<file path="config.mk">
export PLATFORM = ihp-sg13g2
export DESIGN_NAME = id_ex_skid_reg
export DESIGN_NICKNAME = d
export VERILOG_FILES = /design/src/rtl/id_ex_skid_reg.sv
export SDC_FILE = /design/constraint.sdc
export NUM_CORES = 1
export LEC_CHECK = 0
export BUFFER_PORTS_ARGS = -buffer_cell sg13g2_buf_4
export CAP_MARGIN = 10
export CORE_AREA = 20 20 200 203
export CTS_CLUSTER_DIAMETER = 50
export DETAILED_ROUTE_END_ITERATION = 6
export DIE_AREA = 0 0 220 223
export PLACE_DENSITY = 0.75
export SLEW_MARGIN = 20
export SYNTH_ARGS = -nofsm -noshare
export SYNTH_HDL_FRONTEND = slang
export SYNTH_SLANG_ARGS = --single-unit
</file>
<file path="constraint.sdc">
create_clock -name clk -period 9.4 [get_ports clk]
set_input_delay 0.47 -clock clk [delete_from_list [all_inputs] [get_ports clk]]
set_output_delay 0.47 -clock clk [all_outputs]
set_load 0.01 [all_outputs]
</file>
<file path="src/rtl/id_ex_skid_reg.sv">
// ID->EX pipeline register with a two-entry (main + skid) valid/ready buffer.
// Flush is synchronous. Control outputs are gated so that a bubble cannot write state.
module id_ex_skid_reg #(
  parameter int DATA_W = 32,
  parameter int REG_W  = 4,
  parameter int ALU_W  = 2,
  parameter int COND_W = 2,
  parameter int CNT_W  = 16
) (
  input  logic              clk,
  input  logic              reset,
  input  logic              flush,
  input  logic              in_valid,
  output logic              in_ready,
  input  logic              regw_in,
  input  logic              flagw_in,
  input  logic              memw_in,
  input  logic              memr_in,
  input  logic              branch_in,
  input  logic              imm_in,
  input  logic [DATA_W-1:0] a_in,
  input  logic [DATA_W-1:0] b_in,
  input  logic [ALU_W-1:0]  alu_ctrl_in,
  input  logic [COND_W-1:0] cond_sel_in,
  input  logic [REG_W-1:0]  rs1_in,
  input  logic [REG_W-1:0]  rs2_in,
  input  logic [REG_W-1:0]  rd_in,
  output logic              out_valid,
  input  logic              out_ready,
  output logic              regw_out,
  output logic              flagw_out,
  output logic              memw_out,
  output logic              memr_out,
  output logic              branch_out,
  output logic              imm_out,
  output logic [DATA_W-1:0] a_out,
  output logic [DATA_W-1:0] b_out,
  output logic [ALU_W-1:0]  alu_ctrl_out,
  output logic [COND_W-1:0] cond_sel_out,
  output logic [REG_W-1:0]  rs1_out,
  output logic [REG_W-1:0]  rs2_out,
  output logic [REG_W-1:0]  rd_out,
  output logic [CNT_W-1:0]  bubble_cnt
);

  localparam int CTRL_W = 6;
  localparam int PAY_W  = CTRL_W + 2*DATA_W + ALU_W + COND_W + 3*REG_W;

  logic [PAY_W-1:0]  w_in_pay;
  logic [PAY_W-1:0]  r_main_pay;
  logic [PAY_W-1:0]  r_skid_pay;
  logic              r_main_valid;
  logic              r_skid_valid;
  logic [CNT_W-1:0]  r_bubble_cnt;
  logic [CTRL_W-1:0] w_main_ctrl;
  logic [CTRL_W-1:0] w_ctrl_gated;
  logic              w_acc;
  logic              w_drn;

  // Control bits occupy the top CTRL_W bits so flush can clear them as one slice.
  assign w_in_pay = {regw_in, flagw_in, memw_in, memr_in, branch_in, imm_in,
                     a_in, b_in, alu_ctrl_in, cond_sel_in, rs1_in, rs2_in, rd_in};

  assign in_ready   = !r_skid_valid;
  assign out_valid  = r_main_valid;
  assign bubble_cnt = r_bubble_cnt;
  assign w_acc      = in_valid & !r_skid_valid;
  assign w_drn      = r_main_valid & out_ready;

  assign {w_main_ctrl, a_out, b_out, alu_ctrl_out, cond_sel_out,
          rs1_out, rs2_out, rd_out} = r_main_pay;

  generate
    for (genvar gi = 0; gi < CTRL_W; gi++) begin : g_gate
      assign w_ctrl_gated[gi] = w_main_ctrl[gi] & r_main_valid;
    end
  endgenerate

  assign {regw_out, flagw_out, memw_out, memr_out, branch_out, imm_out} = w_ctrl_gated;

  always_ff @(posedge clk or posedge reset) begin
    if (reset) begin
      r_main_valid <= 1'b0;
      r_skid_valid <= 1'b0;
      r_main_pay   <= '0;
      r_skid_pay   <= '0;
    end else if (flush) begin
      r_main_valid <= 1'b0;
      r_skid_valid <= 1'b0;
      r_main_pay[PAY_W-1 -: CTRL_W] <= '0;
      r_skid_pay[PAY_W-1 -: CTRL_W] <= '0;
    end else if (!r_main_valid || w_drn) begin
      if (r_skid_valid) begin
        r_main_pay   <= r_skid_pay;
        r_main_valid <= 1'b1;
        r_skid_valid <= w_acc;
        if (w_acc) begin
          r_skid_pay <= w_in_pay;
        end
      end else if (w_acc) begin
        r_main_pay   <= w_in_pay;
        r_main_valid <= 1'b1;
      end else begin
        r_main_valid <= 1'b0;
      end
    end else if (w_acc) begin
      // Main is stalled: park the accepted bundle; in_ready drops next cycle.
      r_skid_pay   <= w_in_pay;
      r_skid_valid <= 1'b1;
    end
  end

  always_ff @(posedge clk or posedge reset) begin
    if (reset) begin
      r_bubble_cnt <= '0;
    end else if (out_ready && !r_main_valid && (r_bubble_cnt != {CNT_W{1'b1}})) begin
      r_bubble_cnt <= r_bubble_cnt + CNT_W'(1);
    end
  end

endmodule

</file>
; Word level (Yosys, flattened, before mapping)
; Cells that the tools add are included.
[totals]
reg_bits = 190
inputBits = 91
out_inout_bits = 104
wordCells = 48
[op_classes]
add_sub_neg = 1
n_eq_ne = 3
n_mux = 16
bitwise_logic = 9
n_reduce_logical = 12
[op_table]
columns = operator, count
row1 = $mux 86, 6
row2 = $add 16x1->16 const B, 1
row3 = $ne 16x16->1 const B, 1
row4 = $mux 6, 2
row5 = $and 1x1->1, 8
row6 = $mux 1, 8
row7 = $reduce_bool 3->1, 2
row8 = $reduce_and 2->1, 2
row9 = $reduce_bool 2->1, 2
row10 = $ne 3x3->1 const B, 1
row11 = $reduce_and 3->1, 1
row12 = $logic_and 1x1->1, 2
row13 = $logic_not 1->1, 2
row14 = $ne 2x2->1 const B, 1
row15 = $logic_or 1x1->1, 1
row16 = $not 1->1, 1

; Depth between registers and ports, before layout
; Gate-level depths: netlist (run 1).
[logic_depth]
depth_word = 6
ltp_mapped = 8
depth_no_buf = 4

; Least setup slack after synthesis (run 1)
; No wires, ideal clock.
[synth_timing]
kind = input port to flip-flop
startpoint = input out_ready
endpoint = register r_bubble_cnt[14], in the netlist bubble_cnt[14]
setup_ns = 0.122
t_arrival_ns = 1.174
t_required_ns = 9.278
slack_ns = 8.104
path_stages = 6
n_path_buf = 2
path_cell_list = nand3b_1 > buf_4 > or4_1 > buf_4 > nor3_2 > mux2_1
[synth_between]
elab_chain_len = 2
[synth_lines]
columns = element, line_no
row1 = from (decl), 29  ; input logic out_ready,
row2 = $logic_and 1x1->1 (2 in a row), 116  ; end else if (out_ready && !r_main_valid && (r_bubble_cnt != {CNT_W{1'b1}})) begin
row3 = to (signal assigned), 117  ; r_bubble_cnt <= r_bubble_cnt + CNT_W'(1);
row4 = to (decl), 54  ; logic [CNT_W-1:0] r_bubble_cnt;
; No other way between the ends.
; A chain may end at the register's enable or synchronous reset.

; Worst setup path in the final report (run 1)
[layout_timing]
startpoint = register r_skid_valid
endpoint = register r_skid_pay[47]
[layout_between]
elab_chain_len = 5
elab_cells_between_ends = 7
[layout_lines]
columns = element, line_no
row1 = from (decl), 53  ; logic r_skid_valid;
row2 = from (signal assigned), 96  ; r_skid_valid <= w_acc;
row3 = $logic_not 1->1, 67  ; assign w_acc = in_valid & !r_skid_valid;
row4 = $and 1x1->1, 67
row5 = $mux 86 (3 in a row), --
row6 = to (signal assigned), 98  ; r_skid_pay <= w_in_pay;
row7 = to (signal assigned), 108  ; r_skid_pay <= w_in_pay;
row8 = to (decl), 51  ; logic [PAY_W-1:0] r_skid_pay;
; Parallel ways exist; a longest one is shown, timed or not. The select of a mux whose other input is x is not followed.

==> results.md, run 1 <==
- Status: complete, but fails checks
- Failing checks: max-fanout violations
- Hold_ws: 0.2808 ns
- Fillers: 1446
- Leakage: 952.0 nW
- DRT Pass-1 Iters: 4
- DP Wirelength: 22.66 mm
- Relative slew slack: 0.7370
- I/O pin cnt: 195
- CTS Sinks: 190
- Root buffer cell: buf_8
- Signal arrival time at the worst endpoint: 2.34 ns
- Final Max Slew Viols: 0
- Crit Path Max Fanout: 8
- Synth Instances: 659
- Final worst slack: 7.303 ns
- Setup WS pre-CTS: 7.042 ns
- Synth Flop Type: dfrbpq_1
- Syn_area_per_cell: 24.16 µm²
- Total die area: 49060 µm²
- Max-Cap Viols: 0
- Initial Utilization: 0.4993
- Syn. warnings: 1
- Final Instance Area: 19620 µm²
- DRT Metal2 WL: 14.52 mm
- Worst Setup End Kind: flip-flop
- Distinct cells, synth: 29
- Initial DRC Count: 170
- Utilization after layout: 0.6152
- First-pass GRT wire length: 43.42 mm
- Metal3 Track Usage GR: 0.1338
- DRC viols: 0
- Data required, critical path: 9.65 ns
- Die H: 223 µm
- Area leader, netlist: dfrbpq_1
- Most frequent cell after synthesis: mux2_1
- Placed insts: 808
- DIE WIDTH: 220 µm
- # diodes: 0
- Final setup fails: 0
- Gr ovfl total: 0
- WS Path Type: reg2reg
- Layout Nets: 950
- H-tree levels: 5
- Post-cts resize count: 0
- Peak Freq: 0.4768 GHz
- Worst-Margin Slew: 0.6595 ns
- Inserted Clock Buffers: 49
- Wirelength per Cell: 33.36 µm
- Core area: 31890 µm²
- Layout cell share with drive strength beyond 1: 0.2922
- Wire length on Metal4: 185 µm
- Drt total wl: 28.65 mm
- Later-pin clock latency in the skew report: 0.38 ns
- Maximum VDD drop: 0.001135 V
- Post-route minimum period: 2.097 ns
- Worst-path clk slew: 0.03 ns
- Total negative slack: 0 ns
- Pins over their fanout limit: 1
- Layout Cells excl Fill: 859
- Seq/Total Area, Yosys: 0.5846
- Metal4 GRT Util: 0
- Final period utilization: 0.2231
- # port buffers: 194
- Final Hold Viols: 0
- Via/cell ratio: 6.159
- Synth cell count leaders: 248 x mux2_1, 190 x dfrbpq_1, 89 x buf_1
- Tot Pwr: 2.412 mW
- Vias in the first global route: 5934
- GR peak layer: Metal2
- RSZ-0062 raised after global routing: false
- Setup bufs post-CTS: 0
- # rows: 47
- Tap Cells: 0
- Clk buf depth: 3
- Worst hold path class: in2reg
- Total track usage: 0.07791
- Synth top area cells: dfrbpq_1 58%, mux2_1 28%, buf_1 4.1%
- Initial antenna violation count: 0
- Pwr per Cell Area: 122.9 nW/µm²
- Metal2 usage: 0.1833
- CTS tree: built
- Syn_nets: 750
- CP startpoint kind: flip-flop
- # hold bufs at CTS: 0
- Yosys top cell area share: 0.5846
- Metal3 WL: 13.95 mm
- Largest net degree at the start of global routing: 17
- Placer Congestion: 0.5871
- DR vias: 5291
- Final setup skew: 0.01973 ns
- Final ANT Viol Nets: 0
- Layout area overhead: 23.22%
- Mapped Area: 15920 µm²
- Total placed instance area: 18110 µm²
- Seq cells post-synth: 190
==> worst paths after layout <==
| kind | endpoint | cells past startpoint | startpoint | slack, ns |
|---|---|---|---|---|
| max in group asynchronous | r_skid_pay[46] | 7 | reset | 7.85 |
| min in group asynchronous | r_main_pay[28] | 2 | reset | 0.41 |
| worst max-delay path | r_skid_pay[47] | 6 | r_skid_valid | 7.30 |
| worst max register to register | r_skid_pay[47] | 6 | r_skid_valid | 7.30 |
| worst min-delay path | r_skid_pay[77] | 2 | a_in[29] | 0.28 |
| worst min register to register | bubble_cnt[12] | 1 | bubble_cnt[12] | 0.30 |
==> final cells by class <==
cell class | instances | area (µm²) | area share
Sequential cell | 190 | 9308 | 0.4744
Multi-Input combinational cell | 339 | 5394 | 0.2749
Timing Repair Buffer | 263 | 3317 | 0.1690
Clock buffer | 49 | 1504 | 0.07666
Inverter | 16 | 87.09 | 0.004439
Clock inverter | 2 | 10.89 | 0.0005548
==> logic make-up after synthesis <==
family,after synthesis,share of synthesized area
multiplexers,248,0.2826
flip-flops,190,0.5846
XOR/XNOR,6,0.005470
AND/OR/NAND/NOR,65,0.03817
AO/OA/AOI/OAI,20,0.01252
buffers and inverters,130,0.07669
==> cell usage in the layout, fill, tap and decap left out, drive strengths merged <==
master  netlist  layout
nor2b         2       2
mux2        248     248
xnor2         2       2
a22oi         6       6
and2          8       8
nand3b        1       1
or3           1       1
nand2b        3       3
buf         114     312
nand3         3       3
nor2         24      24
nor4          2       2
dfrbpq      190     190
a21oi        12      12
nand4         2       2
a21o          2       2
xor2          4       4
inv          16      18
nand2         3       3
nor3         14      14
or4           1       1
or2           1       1
==> routing by layer <==
metal   share of wire  up-vias
Metal1              -     2773
Metal2           0.51     2477
Metal3           0.49       41
Metal4         0.0065        0
Metal5              0        -
==> sequential cells by signal (all words and copies together) (netlist names) <==
signal        flops
bubble_cnt       16
r_skid_pay       86
out_valid         1
r_skid_valid      1
r_main_pay       86
==> report_power, final <==
group          total (mW)  switching (mW)  internal [mW]
clock network       0.752           0.245          0.506
registers            1.37          0.0673           1.30
logic               0.291           0.103          0.188
==> worst max-delay path: stages (launching register included) <==
cell and delay (ns):
dfrbpq_1 0.19, buf_1 0.17, nor4_1 0.59, buf_1 0.30
buf_1 0.25, buf_1 0.26, mux2_1 0.21
(Power assumes the default switching activity.)
==> run 2, diff against run 1 <==
==> constraint.sdc (replaced) <==
create_clock -name clk -period 2 [get_ports clk]
set_input_delay 0.1 -clock clk [delete_from_list [all_inputs] [get_ports clk]]
set_output_delay 0.1 -clock clk [all_outputs]
set_load 0.01 [all_outputs]
==> run 2 against run 1 <==
Against the previous run: the run still ends with max-fanout violations unresolved; final cell count is 11% higher; non-clock buffer count is 97 higher; count of clock-buffer cells in the layout stayed put; largest power group unchanged; highest routed layer unchanged.
==> results.md, run 2 (synthesized netlist as in run 1, its figures left out) <==
- Fillers: 1323
- Post-cts resize count: 0
- Reg area: 9308 µm²
- Pins over their fanout limit: 1
- DRC viols: 0
- Worst-path clk slew: 0.03 ns
- Total track usage: 0.08658
- Maximum VDD drop: 0.009513 V
- Worst flop-to-flop path endpoint: r_main_pay[75]
- RSZ-0062 raised after global routing: false
- Max-Cap Viols: 0
- Worst-Margin Slew: 0.2884 ns
- Pwr per Cell Area: 543.1 nW/µm²
- Setup bufs post-CTS: 0
- CP startpoint kind: flip-flop
- Leakage: 895.2 nW
- Reg2reg setup slack: 0.41 ns
- Vias in the first global route: 6461
- Crit Path Max Fanout: 8
- Inserted Clock Buffers: 49
- Layout cell share with drive strength beyond 1: 0.2699
- Multi-input combinational cell area: 5394 µm²
- Worst Hold Path EP: r_skid_pay[80]
- GR peak layer: Metal2
- Total negative slack: 0 ns
- Wirelength per Cell: 33.14 µm
- Total die area: 49060 µm²
- Peak Freq: 0.6111 GHz
- Total placed instance area: 18190 µm²
- Root buffer cell: buf_8
- Tap Cells: 0
- DIE WIDTH: 220 µm
- Combinational power share: 0.131
- Relative slew slack: 0.8850
- Final setup fails: 0
- Internal Pwr Total: 9.474 mW
- Net Switching: 2.006 mW
- Hold Path Origin: flush
- Placer Congestion: 0.5841
- Largest net degree at the start of global routing: 17
- Signal arrival time at the worst endpoint: 1.54 ns
- Commonest cells after routing, fill and taps aside: 248 x mux2_1, 195 x buf_4, 190 x dfrbpq_1, 88 x dlygate4sd3_1, 72 x buf_1
- # rows: 47
- I/O pin cnt: 195
- Layout Nets: 1047
- Final Max Slew Viols: 0
- Final period utilization: 0.8181
- Core area: 31890 µm²
- Initial antenna violation count: 0
- # diodes: 0
- Metal4 GRT Util: 0.0004589
- Sequential Power Share: 0.561
- Crit path max-delay family: buffers and inverters
- Gr ovfl total: 0
- CP bufs+invs: 5
- Post-route minimum period: 1.636 ns
- First-pass GRT wire length: 48.61 mm
- Clk buf depth: 3
- Metal2 usage: 0.2143
- Final Instance Area: 21140 µm²
- Sw frac: 0.1747
- WS Path Type: reg2out
- Failing checks: max-fanout violations
- DP Wirelength: 23.55 mm
- Crit path cell chain: buf_1 -> buf_1 -> buf_1 -> inv_1 -> buf_4
- CTS Sinks: 190
- Drt total wl: 31.68 mm
- R2r worst-path depth: 6
- Worst R2R Start: out_valid
- Initial Utilization: 0.4993
- Crit-path max cell delay: 0.28 ns
- Layout area overhead: 32.77%
- Via/cell ratio: 5.888
- Data required, critical path: 1.90 ns
- Commonest non-fill, non-tap cell in the layout: mux2_1
- DRT Pass-1 Iters: 4
- CTS tree: built
- Final setup skew: 0.004156 ns
- CP max-delay cell: buf_1
- Worst hold path class: in2reg
- Initial DRC Count: 162
- Final Hold Viols: 0
- # port buffers: 194
- DR vias: 5629
- Clk pwr share: 0.307
- Worst Setup End Kind: output port
- Metal3 Track Usage GR: 0.1403
- Status: complete, but fails checks
- Hold Path Depth: 4
- H-tree levels: 5
- Final ANT Viol Nets: 0
- CP most frequent cell: buf_1
- Die H: 223 µm
- Later-pin clock latency in the skew report: 0.37 ns
==> run 2: cell types whose count changed in the layout (fill, tap and decap cells not counted), sizes merged <==
cell,previous run,this run
buf,312,321
dlygate4sd3,0,88
==> run 2: stage by stage <==
stage               std cells  hold WS, ns  power [mW]  worst slack [ns]  utilization
floorplan                 659       0.2248       7.210           0.05413            -
global placement          817       0.2850       7.808            0.4964       0.5703
detailed placement        817       0.2951       7.867            0.4308       0.5703
CTS                       956      0.03559       11.53            0.3234       0.6629
global route              956      0.05679       11.86            0.2485       0.6629
finish                    956      0.05603       11.48            0.3637       0.6629
==> run 2: final cells by class <==
cell class | instances | area share
Multi-Input combinational cell | 339 | 0.2551
Timing Repair Buffer | 360 | 0.2287
Clock buffer | 49 | 0.07115
Clock inverter | 2 | 0.0005149
Inverter | 16 | 0.004205
Sequential cell | 190 | 0.4403
==> run 2: metal layers <==
metal | vias to the layer above | routed length (µm)
Metal5 | - | 0
Metal3 | 56 | 14430
Metal1 | 2965 | -
Metal4 | 0 | 349
Metal2 | 2608 | 16900
==> run 2: power groups by stage <==
stage | registers (mW) | logic, mW | clock network, mW
floorplan | 6.37 | 0.838 | 0
global placement | 6.45 | 1.36 | 0
detailed placement | 6.47 | 1.39 | 0
CTS | 6.44 | 1.52 | 3.57
global route | 6.51 | 1.63 | 3.72
finish | 6.45 | 1.51 | 3.53
==> run 2: repair_timing <==
item | in CTS | in global routing
setup endpoints to repair | 0 | 0
hold endpoints to repair | 89 | 0
hold buffers | 88 | 0
==> run 2: worst max-delay path by stage <==
| stage | startpoint | end | cells past startpoint | slack [ns] |
|---|---|---|---|---|
| final | r_skid_valid | in_ready | 5 | 0.36 |
| after global routing | r_skid_valid | in_ready | 5 | 0.25 |
| after CTS | r_skid_valid | in_ready | 5 | 0.32 |
| after detailed placement | out_valid | r_main_pay[78] | 6 | 0.43 |
| after global placement | out_valid | r_main_pay[72] | 6 | 0.50 |
| after floorplan | reset | bubble_cnt[0] | 1 | 0.05 |
==> run 2: worst reg2reg max path, stage by stage, from the launching register on <==
cell	delay [ns]
dfrbpq_1	0.22
nor2b_2	0.11
or2_1	0.18
nor2_2	0.26
buf_2	0.23
buf_1	0.25
mux2_1	0.22
==> run 3, diff against run 2 <==
==> constraint.sdc (replaced) <==
create_clock -name clk -period 1.7 [get_ports clk]
set_input_delay 0.085 -clock clk [delete_from_list [all_inputs] [get_ports clk]]
set_output_delay 0.085 -clock clk [all_outputs]
set_load 0.01 [all_outputs]
==> run 3 against run 2 <==
Against the previous run: cell area grew 0.39%; largest power group unchanged; the run still ends with max-fanout violations unresolved; critical path depth is the same; combinational power grew 17%; core utilization grew 0.26 points; global-route usage shrank 0.19 points; sequential power grew 17%; wire length shrank 2.6%; final cell count grew 0.63%; clock skew grew 0.0025 ns; non-clock buffer count grew 6.
==> results.md, run 3 (synthesized netlist as in run 1, its figures left out) <==
- Status: complete, but fails checks
- Failing checks: max-fanout violations
- Data required, critical path: 1.62 ns
- Pins over their fanout limit: 1
- Core area: 31890 µm²
- Root buffer cell: buf_8
- Setup bufs post-CTS: 0
- # rows: 47
- Final Hold Viols: 0
- Total negative slack: 0 ns
- Drt total wl: 30.87 mm
- Largest net degree at the start of global routing: 17
- Tap Cells: 0
- I/O pin cnt: 195
- # port buffers: 194
- # diodes: 0
- Maximum VDD drop: 0.005257 V
- Worst R2R Start: r_skid_valid
- CP startpoint kind: flip-flop
- Vias in the first global route: 6501
- Worst flop-to-flop path endpoint: r_main_pay[8]
- Gr ovfl total: 0
- RSZ-0062 raised after global routing: false
- Reg2reg setup slack: 0.25 ns
- Leakage: 885.0 nW
- Inserted Clock Buffers: 49
- Total die area: 49060 µm²
- Final Max Slew Viols: 0
- Total track usage: 0.08471
- DR vias: 5676
- Worst hold path class: in2reg
- Via/cell ratio: 5.900
- Layout area overhead: 33.28%
- Placer Congestion: 0.5875
- Commonest cells after routing, fill and taps aside: 248 x mux2_1, 195 x buf_4, 190 x dfrbpq_1, 90 x dlygate4sd3_1, 67 x buf_1
- DRT Metal2 WL: 16.46 mm
- Relative slew slack: 0.8893
- Layout Nets: 1053
- Max-Cap Viols: 0
- DRC viols: 0
- Layout cell share with drive strength beyond 1: 0.2775
- Setup WS pre-CTS: 0.2403 ns
- DIE WIDTH: 220 µm
- Later-pin clock latency in the skew report: 0.37 ns
- Peak Freq: 0.6397 GHz
- Hold Path Depth: 3
- Clk buf depth: 3
- Final setup skew: 0.006690 ns
- DP Wirelength: 23.03 mm
- Max layer used: Metal4
- Worst-path clk slew: 0.03 ns
- Final period utilization: 0.9195
- Hold Path Origin: rs1_in[2]
- Initial antenna violation count: 0
- Signal arrival time at the worst endpoint: 1.48 ns
- First-pass GRT wire length: 47.60 mm
- Metal3 WL: 14.25 mm
- Final worst slack: 0.1368 ns
- Wire length on Metal4: 158 µm
- CTS tree: built
- Worst Setup End Kind: output port
- DRT Pass-1 Iters: 4
- R2r worst-path depth: 5
- Initial DRC Count: 150
- Wirelength per Cell: 32.09 µm
- Final ANT Viol Nets: 0
- Commonest non-fill, non-tap cell in the layout: mux2_1
- WS Path Type: reg2out
- Initial Utilization: 0.4993
- Post-route minimum period: 1.563 ns
- Worst Hold Path EP: r_skid_pay[10]
- Die H: 223 µm
- Worst-Margin Slew: 0.2775 ns
- Final setup fails: 0
- CTS Sinks: 190
- Pwr per Cell Area: 636.2 nW/µm²
- H-tree levels: 5
- Crit Path Max Fanout: 8
==> run 3: cell types whose count changed in the layout (fill, tap and decap cells not counted), sizes merged <==
cell / previous run / this run
buf: 321 / 325
dlygate4sd3: 88 / 90
==> run 3: repair_timing <==
action / 4_1_cts / 5_1_grt
hold buffers: 90 / 0
endpoints found under the hold margin: 118 / 0
resized for setup: 0 / 0
==> run 3: through the flow <==
step	utilization	hold WS (ns)	area, µm²	std cells	power (mW)
3_5_place_dp	0.5719	0.2840	18240	821	9.256
6_report	0.6654	0.2907	21220	962	13.50
5_1_grt	0.6654	0.2663	21220	962	13.98
3_3_place_gp	0.5719	0.2808	18240	821	9.181
2_1_floorplan	-	0.2098	15930	659	8.463
4_1_cts	0.6654	0.2680	21220	962	13.57
==> run 3: final cells by class <==
| class | instances | area [µm²] |
|---|---|---|
| clock buffers | 49 | 1504 |
| clock inverters | 2 | 10.89 |
| fillers | 1349 | 10670 |
| inverters | 16 | 92.53 |
| multi-input cells | 339 | 5394 |
| flip-flops and latches | 190 | 9308 |
| repair buffers | 366 | 4913 |
==> run 3: per-layer routing <==
| metal | vias up | global-route usage |
|---|---|---|
| Metal1 | 2975 | - |
| Metal3 | 35 | 0.1370 |
| Metal4 | 0 | 0 |
| Metal2 | 2666 | 0.2105 |
| Metal5 | - | 0 |
==> run 3: worst max path at each step <==
stage / end / startpoint / slack (ns)
after floorplan: bubble_cnt[14] / out_valid / 0.56
after global placement: r_main_pay[6] / r_skid_valid / 0.28
after detailed placement: r_skid_pay[9] / out_valid / 0.24
after CTS: in_ready / r_skid_valid / 0.13
after global routing: in_ready / r_skid_valid / 0.01
final: in_ready / r_skid_valid / 0.14
==> run 3: critical path: stages, from the launching register on <==
cell and delay [ns]:
dfrbpq_1 0.22, buf_1 0.21, buf_1 0.22, buf_1 0.27
inv_1 0.09, buf_4 0.09
==> run 3: power breakdown <==
part	total, mW	switching, mW	internal (mW)
Combinational	1.77	0.615	1.16
Clock	4.15	1.36	2.79
Sequential	7.57	0.376	7.20
